<file path="src/rtl/serial_sub_pkg.sv">
// Shared types and defaults for the bit-serial subtractor.
package serial_sub_pkg;

  typedef enum logic [1:0] {
    IDLE  = 2'd0,
    SHIFT = 2'd1,
    DONE  = 2'd2
  } state_t;

  localparam int DEFAULT_WIDTH = 4;

endpackage

</file>
<file path="src/rtl/full_subtractor.sv">
// One-bit full subtractor cell: d = a - b - bin, with borrow-out.
module full_subtractor (
  input  logic a,
  input  logic b,
  input  logic bin,
  output logic d,
  output logic bout
);

  assign d    = a ^ b ^ bin;
  assign bout = (~a & b) | (~(a ^ b) & bin);

endmodule

</file>
<file path="src/rtl/serial_subtractor.sv">
// Bit-serial WIDTH-bit subtractor: computes r1 - r2 - bi LSB-first, one bit per
// clock, with valid/ready handshakes on both the operand and result sides.
module serial_subtractor
  import serial_sub_pkg::*;
#(
  parameter int WIDTH = DEFAULT_WIDTH
) (
  input  logic             clk,
  input  logic             reset,
  input  logic             in_valid,
  output logic             in_ready,
  input  logic [WIDTH-1:0] r1,
  input  logic [WIDTH-1:0] r2,
  input  logic             bi,
  output logic             out_valid,
  input  logic             out_ready,
  output logic [WIDTH-1:0] result,
  output logic             borrow
);

  localparam int              CW       = (WIDTH > 1) ? $clog2(WIDTH) : 1;
  localparam logic [CW-1:0]   CNT_LAST = CW'(WIDTH - 1);

  state_t            state_q, state_d;
  logic [CW-1:0]     cnt_q, cnt_d;
  logic [WIDTH-1:0]  a_q, a_d, b_q, b_d, r_q, r_d;
  logic              br_q, br_d;
  logic [WIDTH-1:0]  result_q, result_d;
  logic              borrow_q, borrow_d;
  logic              cell_d, cell_bout;

  full_subtractor u_cell (
    .a    (a_q[0]),
    .b    (b_q[0]),
    .bin  (br_q),
    .d    (cell_d),
    .bout (cell_bout)
  );

  // NOTE: sequential state uses non-blocking assignments so every register
  // samples the pre-edge values, independent of statement order.
  always_ff @(posedge clk) begin
    if (reset) state_q <= IDLE;
    else       state_q <= state_d;
  end

  // NOTE: every always_comb output gets a default first, so no path can
  // leave it unassigned and infer a latch.
  always_comb begin
    state_d = state_q;
    unique case (state_q)
      IDLE:    if (in_valid)          state_d = SHIFT;
      SHIFT:   if (cnt_q == CNT_LAST) state_d = DONE;
      DONE:    if (out_ready)         state_d = IDLE;
      default:                        state_d = IDLE;
    endcase
  end

  always_comb begin
    in_ready  = (state_q == IDLE);
    out_valid = (state_q == DONE);
  end

  always_comb begin
    cnt_d    = cnt_q;
    a_d      = a_q;
    b_d      = b_q;
    r_d      = r_q;
    br_d     = br_q;
    result_d = result_q;
    borrow_d = borrow_q;
    unique case (state_q)
      IDLE: begin
        if (in_valid) begin
          a_d   = r1;
          b_d   = r2;
          br_d  = bi;
          cnt_d = '0;
        end
      end
      SHIFT: begin
        a_d   = a_q >> 1;
        b_d   = b_q >> 1;
        r_d   = {cell_d, r_q[WIDTH-1:1]};
        br_d  = cell_bout;
        cnt_d = cnt_q + 1'b1;
        // Publish only on the final bit so result/borrow never show partial sums.
        if (cnt_q == CNT_LAST) begin
          result_d = {cell_d, r_q[WIDTH-1:1]};
          borrow_d = cell_bout;
        end
      end
      default: ;
    endcase
  end

  always_ff @(posedge clk) begin
    if (reset) begin
      cnt_q    <= '0;
      a_q      <= '0;
      b_q      <= '0;
      r_q      <= '0;
      br_q     <= 1'b0;
      result_q <= '0;
      borrow_q <= 1'b0;
    end else begin
      cnt_q    <= cnt_d;
      a_q      <= a_d;
      b_q      <= b_d;
      r_q      <= r_d;
      br_q     <= br_d;
      result_q <= result_d;
      borrow_q <= borrow_d;
    end
  end

  assign result = result_q;
  assign borrow = borrow_q;

endmodule

</file>
<file path="config.mk">
export PLATFORM = asap7
export DESIGN_NAME = serial_subtractor
export DESIGN_NICKNAME = d
export VERILOG_FILES = /design/src/rtl/serial_sub_pkg.sv /design/src/rtl/full_subtractor.sv /design/src/rtl/serial_subtractor.sv
export SDC_FILE = /design/constraint.sdc
export NUM_CORES = 1
export LEC_CHECK = 0
export ABC_CLOCK_PERIOD_IN_PS = 270
export BUFFER_PORTS_ARGS = -buffer_cell BUFx3_ASAP7_75t_R
export CORE_MARGIN = 2.5
export CORE_UTILIZATION = 40
export CORNER = BC
export CTS_BUF_LIST = BUFx16f_ASAP7_75t_R
export CTS_CLUSTER_DIAMETER = 5
export DETAILED_ROUTE_END_ITERATION = 12
export SETUP_SLACK_MARGIN = 15.0
export SLEW_MARGIN = 25
export SYNTH_ARGS = -nofsm -noshare
export SYNTH_HDL_FRONTEND = slang
export SYNTH_HIERARCHICAL = 1
export SYNTH_MINIMUM_KEEP_SIZE = 0
export SYNTH_SLANG_ARGS = --single-unit
</file>
<file path="constraint.sdc">
# times in ps, capacitances in fF
create_clock -name clk -period 270 [get_ports clk]
set_clock_uncertainty 5 [all_clocks]
set_input_delay 40.5 -clock clk [delete_from_list [all_inputs] [get_ports clk]]
set_output_delay 40.5 -clock clk [all_outputs]
set_load 0.5 [all_outputs]
</file>
==> results of run 1 <==
==> how the worst min path moves through the flow <==
stage                             start                 endpoint  depth (start not counted)
finish                            reset  state_q[1]$_SDFFE_PP0P_                          2
global route                      reset  state_q[1]$_SDFFE_PP0P_                          2
CTS                               reset  state_q[1]$_SDFFE_PP0P_                          2
detailed placement  b_q[1]$_SDFFE_PP0P_      b_q[1]$_SDFFE_PP0P_                          1
global placement    b_q[1]$_SDFFE_PP0P_      b_q[1]$_SDFFE_PP0P_                          1
floorplan           a_q[1]$_SDFFE_PP0P_      a_q[1]$_SDFFE_PP0P_                          1
==> cells in the final DEF (no fill, tap or decap) <==
master,Yosys,final
DFFHQNx1,21,21
BUFx3,1,19
INVx1,16,16
NAND2x1,11,11
OA211x2,10,10
OA21x2,10,10
AOI221x1,6,6
AO21x1,5,5
AND2x2,3,3
AND3x1,3,3
BUFx16f,0,3
INVx2,1,2
NOR2x1,2,2
INVx3,2,2
NAND2x2,1,1
OR3x1,1,1
OR2x2,1,1
OR3x4,1,1
OR4x2,1,1
OAI21x1,1,1
AO32x1,1,1
OR3x2,1,1
AOI21x1,1,1
FAx1,1,1
==> Yosys cell counts <==
master / n
FAx1: 1
NAND2x2: 1
BUFx6f: 3
DFFHQNx1: 21
AOI21x1: 1
AOI221x1: 6
OA211x2: 10
INVx1: 16
NOR2x1: 2
BUFx2: 1
OAI21x1: 1
OA21x2: 10
OR3x4: 1
OR4x2: 1
AO21x1: 5
OR3x1: 1
AO32x1: 1
AND2x2: 3
INVx2: 1
INVx3: 2
OR2x2: 1
NAND2x1: 11
OR3x2: 1
AND3x1: 3
BUFx4f: 1
BUFx3: 1
==> where the power goes <==
group / total (mW) / leakage, nW / internal, mW / switching (mW)
combinational: 0.0417 / 6.23 / 0.0211 / 0.0206
sequential: 0.132 / 3.41 / 0.127 / 0.00468
clock: 0.149 / 1.01 / 0.103 / 0.0462
total: 0.322 / 10.6 / 0.251 / 0.0714
==> final cells by class <==
class | instances | area share [%]
flip-flops and latches | 21 | 34.65
well taps | 42 | 6.931
inverters | 19 | 5.115
clock inverters | 1 | 0.3300
multi-input cells | 60 | 38.12
repair buffers | 19 | 9.406
clock buffers | 3 | 5.446
==> flip-flops by register name (all words and copies together), names as in the netlist <==
| name | count |
|---|---|
| br_q | 1 |
| a_q | 4 |
| borrow | 1 |
| cnt_q | 2 |
| r_q | 3 |
| state_q | 2 |
| result | 4 |
| b_q | 4 |
==> stage by stage <==
stage                     setup slack (ps)  hold slack, ps  instances
final                                81.39           18.92        165
after detailed placement             103.0           36.94        161
after global routing                 75.81           20.26        165
after CTS                            80.43           19.02        165
after floorplan                      113.0           35.21        106
after global placement               104.3           36.76        161
==> per-layer routing <==
layer | wire (microns) | GRT usage [%]
M2 | 95 | 5.044
M3 | 103 | 4.316
M4 | 31 | 1.960
M5 | 18 | 1.567
M6 | 0 | 0
M7 | 0 | 0
==> critical path, cell delays in order, from the launching register on <==
cell and delay, ps:
DFFHQNx1 64, INVx1 18, AND2x2 20, BUFx3 12
==> logic make-up (layout without fill, tap and decap cells) <==
family          count (synthesis)  count (layout)
fa+ha+maj                       1               1
simple gates                   25              25
flops                          21              21
compound gates                 34              34
buf+inv                        25              42
==> out/results.tsv, run 1 <==
metric	value	unit
outcome	finished, final reports clean	
area_growth	22.05	%
ir_drop	5.150	mV
seq_area	6.124	sq um
cts_buffer_depth	2	
rsz0062_at_grt	false	
crit_fanout	11	
rows	21	
io_pins	20	
die_y	11.02	microns
synth_top_area_cell	DFFHQNx1	
cp-end-kind	output pin	
fin_total_pwr	0.3222	mW
period_share	69.86	%
final_layout_size_suffix_gt1_share	43.90	%
cts_tree	built	
synth_compound_area_share	29.00	%
initial_core_util	42.99	%
synth_cells	106	
die_w	11.02	microns
gp_congestion	0.4615	
routed_wl	248	microns
crit_type	reg -> out	
r2r_start	state_q[1]$_SDFFE_PP0P_	
worstRegToRegCells	4	
cts_root_buf	BUFx16f	
layout.nets	138	
cts_hold_buffers	0	
cap_violations	0	
cts_resized	0	
slew_violations	0	
avgSynthCellArea	0.1366	sq um
clk_pin_slew	8	ps
crit_end	out_valid	
p_per_area	18230	nW/um^2
ys_types	26	
postCtsSetupBuffers	0	
setup_viol	0	
dieArea	121.4	sq um
crit_required	225	ps
synth_top_area_share	42.30	%
htree_levels	1	
final_area	17.67	sq um
hold_viol	0	
cts.sinks	21	
viasPerCell	5.685	
cp-start-kind	flop	
worstMarginPinSlew	69.19	ps
dp_hpwl	195.3	microns
insertedDiodeCount	0	
num_vias	938	
avgRoutedWirePerCell	1.503	microns
grt_pass1_vias	883	
layout_min_cycle_time	188.6	ps
io_buffers	19	
synth_area	14.48	sq um
synthAdderAreaFrac	1.410	%
synth_comb_area_leader	compound AO/OA/AOI/OAI gates	
grt-ovfl-total	0	
yosys_warnings	33	
synth.ff_latch_count	21	
synth-xor-area-share	0	%
synth_area_leaders	DFFHQNx1, AOI221x1, OA211x2, OA21x2, NAND2x1	
ant_nets	0	
crit_arrival	143	ps
first_pass_iters	2	
synth-simple-area-share	16.11	%
grt_pass1_wl	408	microns
slew_headroom	78.38	%
final_util	52.47	%
startpoint	state_q[1]$_SDFFE_PP0P_	
fmax	5302	MHz
multi_input_area	6.736	sq um
drt_iter0_drc	21	
r2r_end	result[3]$_SDFFE_PP0P_	
place_area	16.65	sq um
design.core.area	33.68	sq um
grt_usage	2.586	%
worstHoldPathType	in -> reg	
cts_inserted_buffers	3	
seq_area_frac_synth	42.30	%
n_fill_cell	172	
reg2reg_slack	107	ps
p_leak	10.64	nW
grt_max_degree	17	
finalSetupTns	0	ps
clk_latency	29	ps
drcViolationCount	0	
synth_nets	120	
Note: power is estimated with default switching activity, not from simulation.
==> inputs of run 2 (changes only) <==
--- a/config.mk
+++ b/config.mk
@@ -5,7 +5,7 @@
 export SDC_FILE = /design/constraint.sdc
 export NUM_CORES = 1
 export LEC_CHECK = 0
-export ABC_CLOCK_PERIOD_IN_PS = 270
+export ABC_CLOCK_PERIOD_IN_PS = 190
 export BUFFER_PORTS_ARGS = -buffer_cell BUFx3_ASAP7_75t_R
 export CORE_MARGIN = 2.5
 export CORE_UTILIZATION = 40
==> constraint.sdc (replaced) <==
# times in ps, capacitances in fF
create_clock -name clk -period 190 [get_ports clk]
set_clock_uncertainty 5 [all_clocks]
set_input_delay 28.5 -clock clk [delete_from_list [all_inputs] [get_ports clk]]
set_output_delay 28.5 -clock clk [all_outputs]
set_load 0.5 [all_outputs]
==> out/results.tsv, run 2 (synthesis gave the netlist of run 1 again) <==
metric	value	unit	change
outcome	finished, final reports clean		unchanged
reg2reg_slack	32	ps	was 107 ps
finalSetupTns	0	ps	unchanged
slowest_delay	58	ps	was 64 ps
crit_fanout	11		unchanged
io_buffers	19		unchanged
cts.sinks	21		unchanged
grt_usage	2.621	%	was 2.586%
dieArea	121.4	sq um	unchanged
num_vias	938		unchanged
avgRoutedWirePerCell	1.518	microns	was 1.503 microns
use_m4	1.862	%	was 1.960%
hold_viol	0		unchanged
insertedDiodeCount	0		unchanged
cp_slowest_cell	DFFHQNx2		was DFFHQNx1
dpl.cell_count	162		was 161
viasPerCell	5.651		was 5.685
ir_drop	6.294	mV	was 5.150 mV
slew_headroom	82.71	%	was 78.38%
die_w	11.02	microns	unchanged
place_area	16.74	sq um	was 16.65 sq um
layout.nets	139		was 138
fin_cells	166		was 165
cap_violations	0		unchanged
die_y	11.02	microns	unchanged
drt_iter0_drc	35		was 21
rows	21		unchanged
worstHoldPathType	in -> reg		unchanged
cts_buffer_depth	2		unchanged
fin_total_pwr	0.4574	mW	was 0.3222 mW
fmax	6002	MHz	
gp_congestion	0.4644		was 0.4615
area_growth	22.66	%	was 22.05%
grt_max_degree	17		unchanged
final_area	17.76	sq um	was 17.67 sq um
drcViolationCount	0		unchanged
worstHoldStart	reset		unchanged
grt_pass1_wl	412	microns	was 408 microns
clk_latency	28	ps	was 29 ps
cts_tree	built		unchanged
design.core.area	33.68	sq um	unchanged
n_fill_cell	200		was 172
cp-end-kind	output pin		unchanged
min_to	state_q[1]$_SDFFE_PP0P_		unchanged
cp-start-kind	flop		unchanged
routed_wl	252	microns	was 248 microns
crit_type	reg -> out		unchanged
use_m3	4.765	%	was 4.316%
final_layout_size_suffix_gt1_share	44.35	%	was 43.90%
grt-ovfl-total	0		unchanged
final_cell_mix	DFFHQNx1, BUFx3, INVx1		unchanged
period_share	87.69	%	
clk_pin_slew	8	ps	about the same
worstRegToRegCells	4		unchanged
grt_pass1_vias	883		unchanged
crit_arrival	133	ps	was 143 ps
layout_min_cycle_time	166.6	ps	
cp_cell_sequence	INVx1 -> AND2x2 -> BUFx3		unchanged
setup_viol	0		unchanged
initial_core_util	42.99	%	unchanged
ant_nets	0		unchanged
cts_root_buf	BUFx16f		unchanged
cts_inserted_buffers	3		unchanged
slew_violations	0		unchanged
p_leak	10.74	nW	was 10.64 nW
first_pass_iters	2		unchanged
r2r_start	state_q[0]$_SDFFE_PP0P_		was state_q[1]$_SDFFE_PP0P_
crit_required	157	ps	was 225 ps
htree_levels	1		unchanged
timing.hold.ws	9.446	ps	was 18.92 ps
m2_usage	5.021	%	was 5.044%
p_per_area	25760	nW/um^2	was 18230 nW/um^2
dp_hpwl	198.8	microns	was 195.3 microns
rsz0062_at_grt	false		unchanged
io_pins	20		unchanged
r2r_end	br_q$_SDFFE_PP0P_		was result[3]$_SDFFE_PP0P_
worstMarginPinSlew	55.34	ps	was 69.19 ps
holdPathStages	2		unchanged
postCtsSetupBuffers	0		unchanged
top_usage_layer	M2		unchanged
[run 2: changes by cell type in the layout (fill, tap and decap cells not counted)]
cell	previous run	this run
BUFx3	19	20
DFFHQNx1	21	20
DFFHQNx2	0	1
INVx1	16	17
INVx2	2	1
[run 2: worst max path at each step]
stage               slack, ps               endpoint                     from
floorplan                  33    b_q[3]$_SDFFE_PP0P_  state_q[0]$_SDFFE_PP0P_
global placement           25  cnt_q[1]$_SDFFE_PP0P_  state_q[1]$_SDFFE_PP0P_
detailed placement         22  cnt_q[1]$_SDFFE_PP0P_  state_q[1]$_SDFFE_PP0P_
CTS                        22              out_valid  state_q[1]$_SDFFE_PP0P_
global route               18              out_valid  state_q[1]$_SDFFE_PP0P_
finish                     23              out_valid  state_q[1]$_SDFFE_PP0P_
[run 2: repair_timing]
item                                    CTS  global route
endpoints found under the setup margin    1             0
gates resized for setup                   1             0
hold buffers                              0             0
[run 2: cell type report]
cell class	count	area, sq um	share of cell area (%)
Inverter	19	0.9040	5.090
Multi-Input combinational cell	60	6.736	37.93
Tap cell	42	1.225	6.897
Sequential cell	21	6.138	34.56
Timing Repair Buffer	20	1.750	9.852
Clock inverter	1	0.04374	0.2463
Clock buffer	3	0.9623	5.419
[run 2: through the flow]
| step | utilization [%] | setup WS (ps) |
|---|---|---|
| 3_3_place_gp | 49.70 | 25.27 |
| 4_1_cts | 52.73 | 22.03 |
| 5_1_grt | 52.73 | 17.97 |
| 6_report | 52.73 | 23.39 |
| 3_5_place_dp | 49.70 | 21.67 |
| 2_1_floorplan | - | 33.01 |
[run 2: power breakdown]
part	switching (mW)	leakage, nW	internal (mW)
logic	0.0295	6.29	0.0307
registers	0.00656	3.45	0.181
clock network	0.0646	0.995	0.145
total	0.101	10.7	0.357
[run 2: critical path: cells and delay by family (launching register included)]
kind	cells	cell delay (ps)
buffers and inverters	2	29
flip-flops	1	58
AND/OR/NAND/NOR	1	16
[run 2: layer usage]
metal	share of wire, %	wire [microns]
M2	37	94
M3	46	116
M4	11	28
M5	5.6	14
M6	0	0
M7	0	0
==> inputs of run 3 (changes only) <==
--- a/config.mk
+++ b/config.mk
@@ -13,6 +13,7 @@
 export CTS_BUF_LIST = BUFx16f_ASAP7_75t_R
 export CTS_CLUSTER_DIAMETER = 5
 export DETAILED_ROUTE_END_ITERATION = 12
+export REMOVE_ABC_BUFFERS = 1
 export SETUP_SLACK_MARGIN = 15.0
 export SLEW_MARGIN = 25
 export SYNTH_ARGS = -nofsm -noshare
==> out/results.tsv, run 3 (synthesis gave the netlist of run 1 again) <==
metric	value	unit	change
io_pins	20		unchanged
cts_tree	built		unchanged
insertedDiodeCount	0		unchanged
cts.sinks	21		unchanged
reg2reg_slack	33	ps	was 32 ps
routed_wl	253	microns	was 252 microns
dieArea	121.4	sq um	unchanged
finalSetupTns	0	ps	unchanged
clk_latency	28	ps	about the same
ant_nets	0		unchanged
worstRegToRegCells	4		unchanged
final_cell_mix	DFFHQNx1, BUFx3, INVx1		unchanged
area_growth	23.16	%	was 22.66%
cts_hold_buffers	0		unchanged
first_pass_iters	2		unchanged
worstMarginPinSlew	58.70	ps	was 55.34 ps
wl_m4	27	microns	was 28 microns
timing.hold.ws	8.653	ps	was 9.446 ps
p_leak	10.85	nW	was 10.74 nW
io_buffers	19		unchanged
ir_drop	6.242	mV	was 6.294 mV
crit_fanout	8		was 11
initial_core_util	42.99	%	unchanged
viasPerCell	5.581		was 5.651
grt_pass1_wl	425	microns	was 412 microns
grt-ovfl-total	0		unchanged
num_vias	932		was 938
die_w	11.02	microns	unchanged
crit_arrival	136	ps	was 133 ps
grt_usage	2.671	%	was 2.621%
r2r_start	state_q[1]$_SDFFE_PP0P_		was state_q[0]$_SDFFE_PP0P_
grt_max_degree	17		unchanged
drt-m2-wl	104	microns	was 94 microns
dp_slack	30.13	ps	was 21.67 ps
design.core.area	33.68	sq um	unchanged
die_y	11.02	microns	unchanged
drcViolationCount	0		unchanged
gp_congestion	0.4604		was 0.4644
layout.nets	140		was 139
slew_violations	0		unchanged
dp_hpwl	202.5	microns	was 198.8 microns
htree_levels	1		unchanged
setup_viol	0		unchanged
fin_ws	20.23	ps	was 23.39 ps
rows	21		unchanged
hold_viol	0		unchanged
crit_required	157	ps	about the same
cap_violations	0		unchanged
outcome	finished, final reports clean		unchanged
fmax	5890	MHz	was 6002 MHz
period_share	89.35	%	was 87.69%
layout_min_cycle_time	169.8	ps	was 166.6 ps
cp-start-kind	flop		unchanged
cts_root_buf	BUFx16f		unchanged
drt_iter0_drc	17		was 35
startpoint	state_q[1]$_SDFFE_PP0P_		unchanged
dr_wl_m3	109	microns	was 116 microns
clk_pin_slew	8	ps	about the same
postCtsSetupBuffers	0		unchanged
worstHoldPathType	in -> reg		unchanged
cts_resized	0		was 1
slew_headroom	81.66	%	was 82.71%
p_per_area	25650	nW/um^2	was 25760 nW/um^2
r2r_end	cnt_q[1]$_SDFFE_PP0P_		was br_q$_SDFFE_PP0P_
crit_type	reg -> out		unchanged
final_layout_size_suffix_gt1_share	44.00	%	was 44.35%
cts_inserted_buffers	3		unchanged
n_fill_cell	193		was 200
avgRoutedWirePerCell	1.515	microns	was 1.518 microns
cts_buffer_depth	2		unchanged
crit_end	out_valid		unchanged
rsz0062_at_grt	false		unchanged
cp-end-kind	output pin		unchanged
grt_pass1_vias	934		was 883
## run 3: cell count changes in the layout (fill, tap and decap cells not counted)
cell	before	now
BUFx3	20	21
DFFHQNx1	20	21
DFFHQNx2	1	0
## run 3: metal layers
layer / up-vias / part of all wire [%] / global-route usage (%)
M7: - / 0 / 0
M6: 0 / 0 / 0
M5: 0 / 4.3 / 1.100
M4: 12 / 11 / 1.829
M3: 38 / 43 / 4.591
M2: 488 / 41 / 5.669
M1: 394 / - / -
## run 3: worst min-delay path by stage
| stage | from | endpoint | slack (ps) | cells past startpoint |
|---|---|---|---|---|
| 2_1_floorplan | reset | state_q[1]$_SDFFE_PP0P_ | 18 | 1 |
| 3_3_place_gp | b_q[1]$_SDFFE_PP0P_ | b_q[1]$_SDFFE_PP0P_ | 37 | 1 |
| 3_5_place_dp | b_q[1]$_SDFFE_PP0P_ | b_q[1]$_SDFFE_PP0P_ | 37 | 1 |
| 4_1_cts | reset | state_q[1]$_SDFFE_PP0P_ | 8 | 2 |
| 5_1_grt | reset | state_q[1]$_SDFFE_PP0P_ | 9 | 2 |
| 6_report | reset | state_q[1]$_SDFFE_PP0P_ | 9 | 2 |
## run 3: through the flow
step / std cells / util, % / power, mW / instance area [sq um]
floorplan: 100 / - / 0.2350 / 13.76
global placement: 163 / 49.96 / 0.2513 / 16.83
detailed placement: 163 / 49.96 / 0.2516 / 16.83
CTS: 167 / 52.94 / 0.4588 / 17.83
global route: 167 / 52.94 / 0.4671 / 17.83
finish: 167 / 52.94 / 0.4574 / 17.83
## run 3: worst max-delay path, stage by stage (launching register included)
cell	delay (ps)
DFFHQNx1	59
INVx1	17
AND2x2	19
BUFx3	12
## run 3: where the power goes
| part | leakage [nW] | switching (mW) | internal, mW | total, mW |
|---|---|---|---|---|
| clock | 0.995 | 0.0645 | 0.145 | 0.210 |
| sequential | 3.41 | 0.00646 | 0.181 | 0.187 |
| combinational | 6.45 | 0.0298 | 0.0307 | 0.0605 |
| total | 10.8 | 0.101 | 0.357 | 0.457 |
## run 3: cell type report
cell class                      count  area, sq um  area share [%]
Multi-Input combinational cell     60        6.736           37.78
Inverter                           19       0.9040           5.070
Clock inverter                      1      0.04374          0.2453
Tap cell                           42        1.225           6.868
Sequential cell                    21        6.124           34.34
Timing Repair Buffer               21        1.837           10.30
Clock buffer                        3       0.9623           5.397
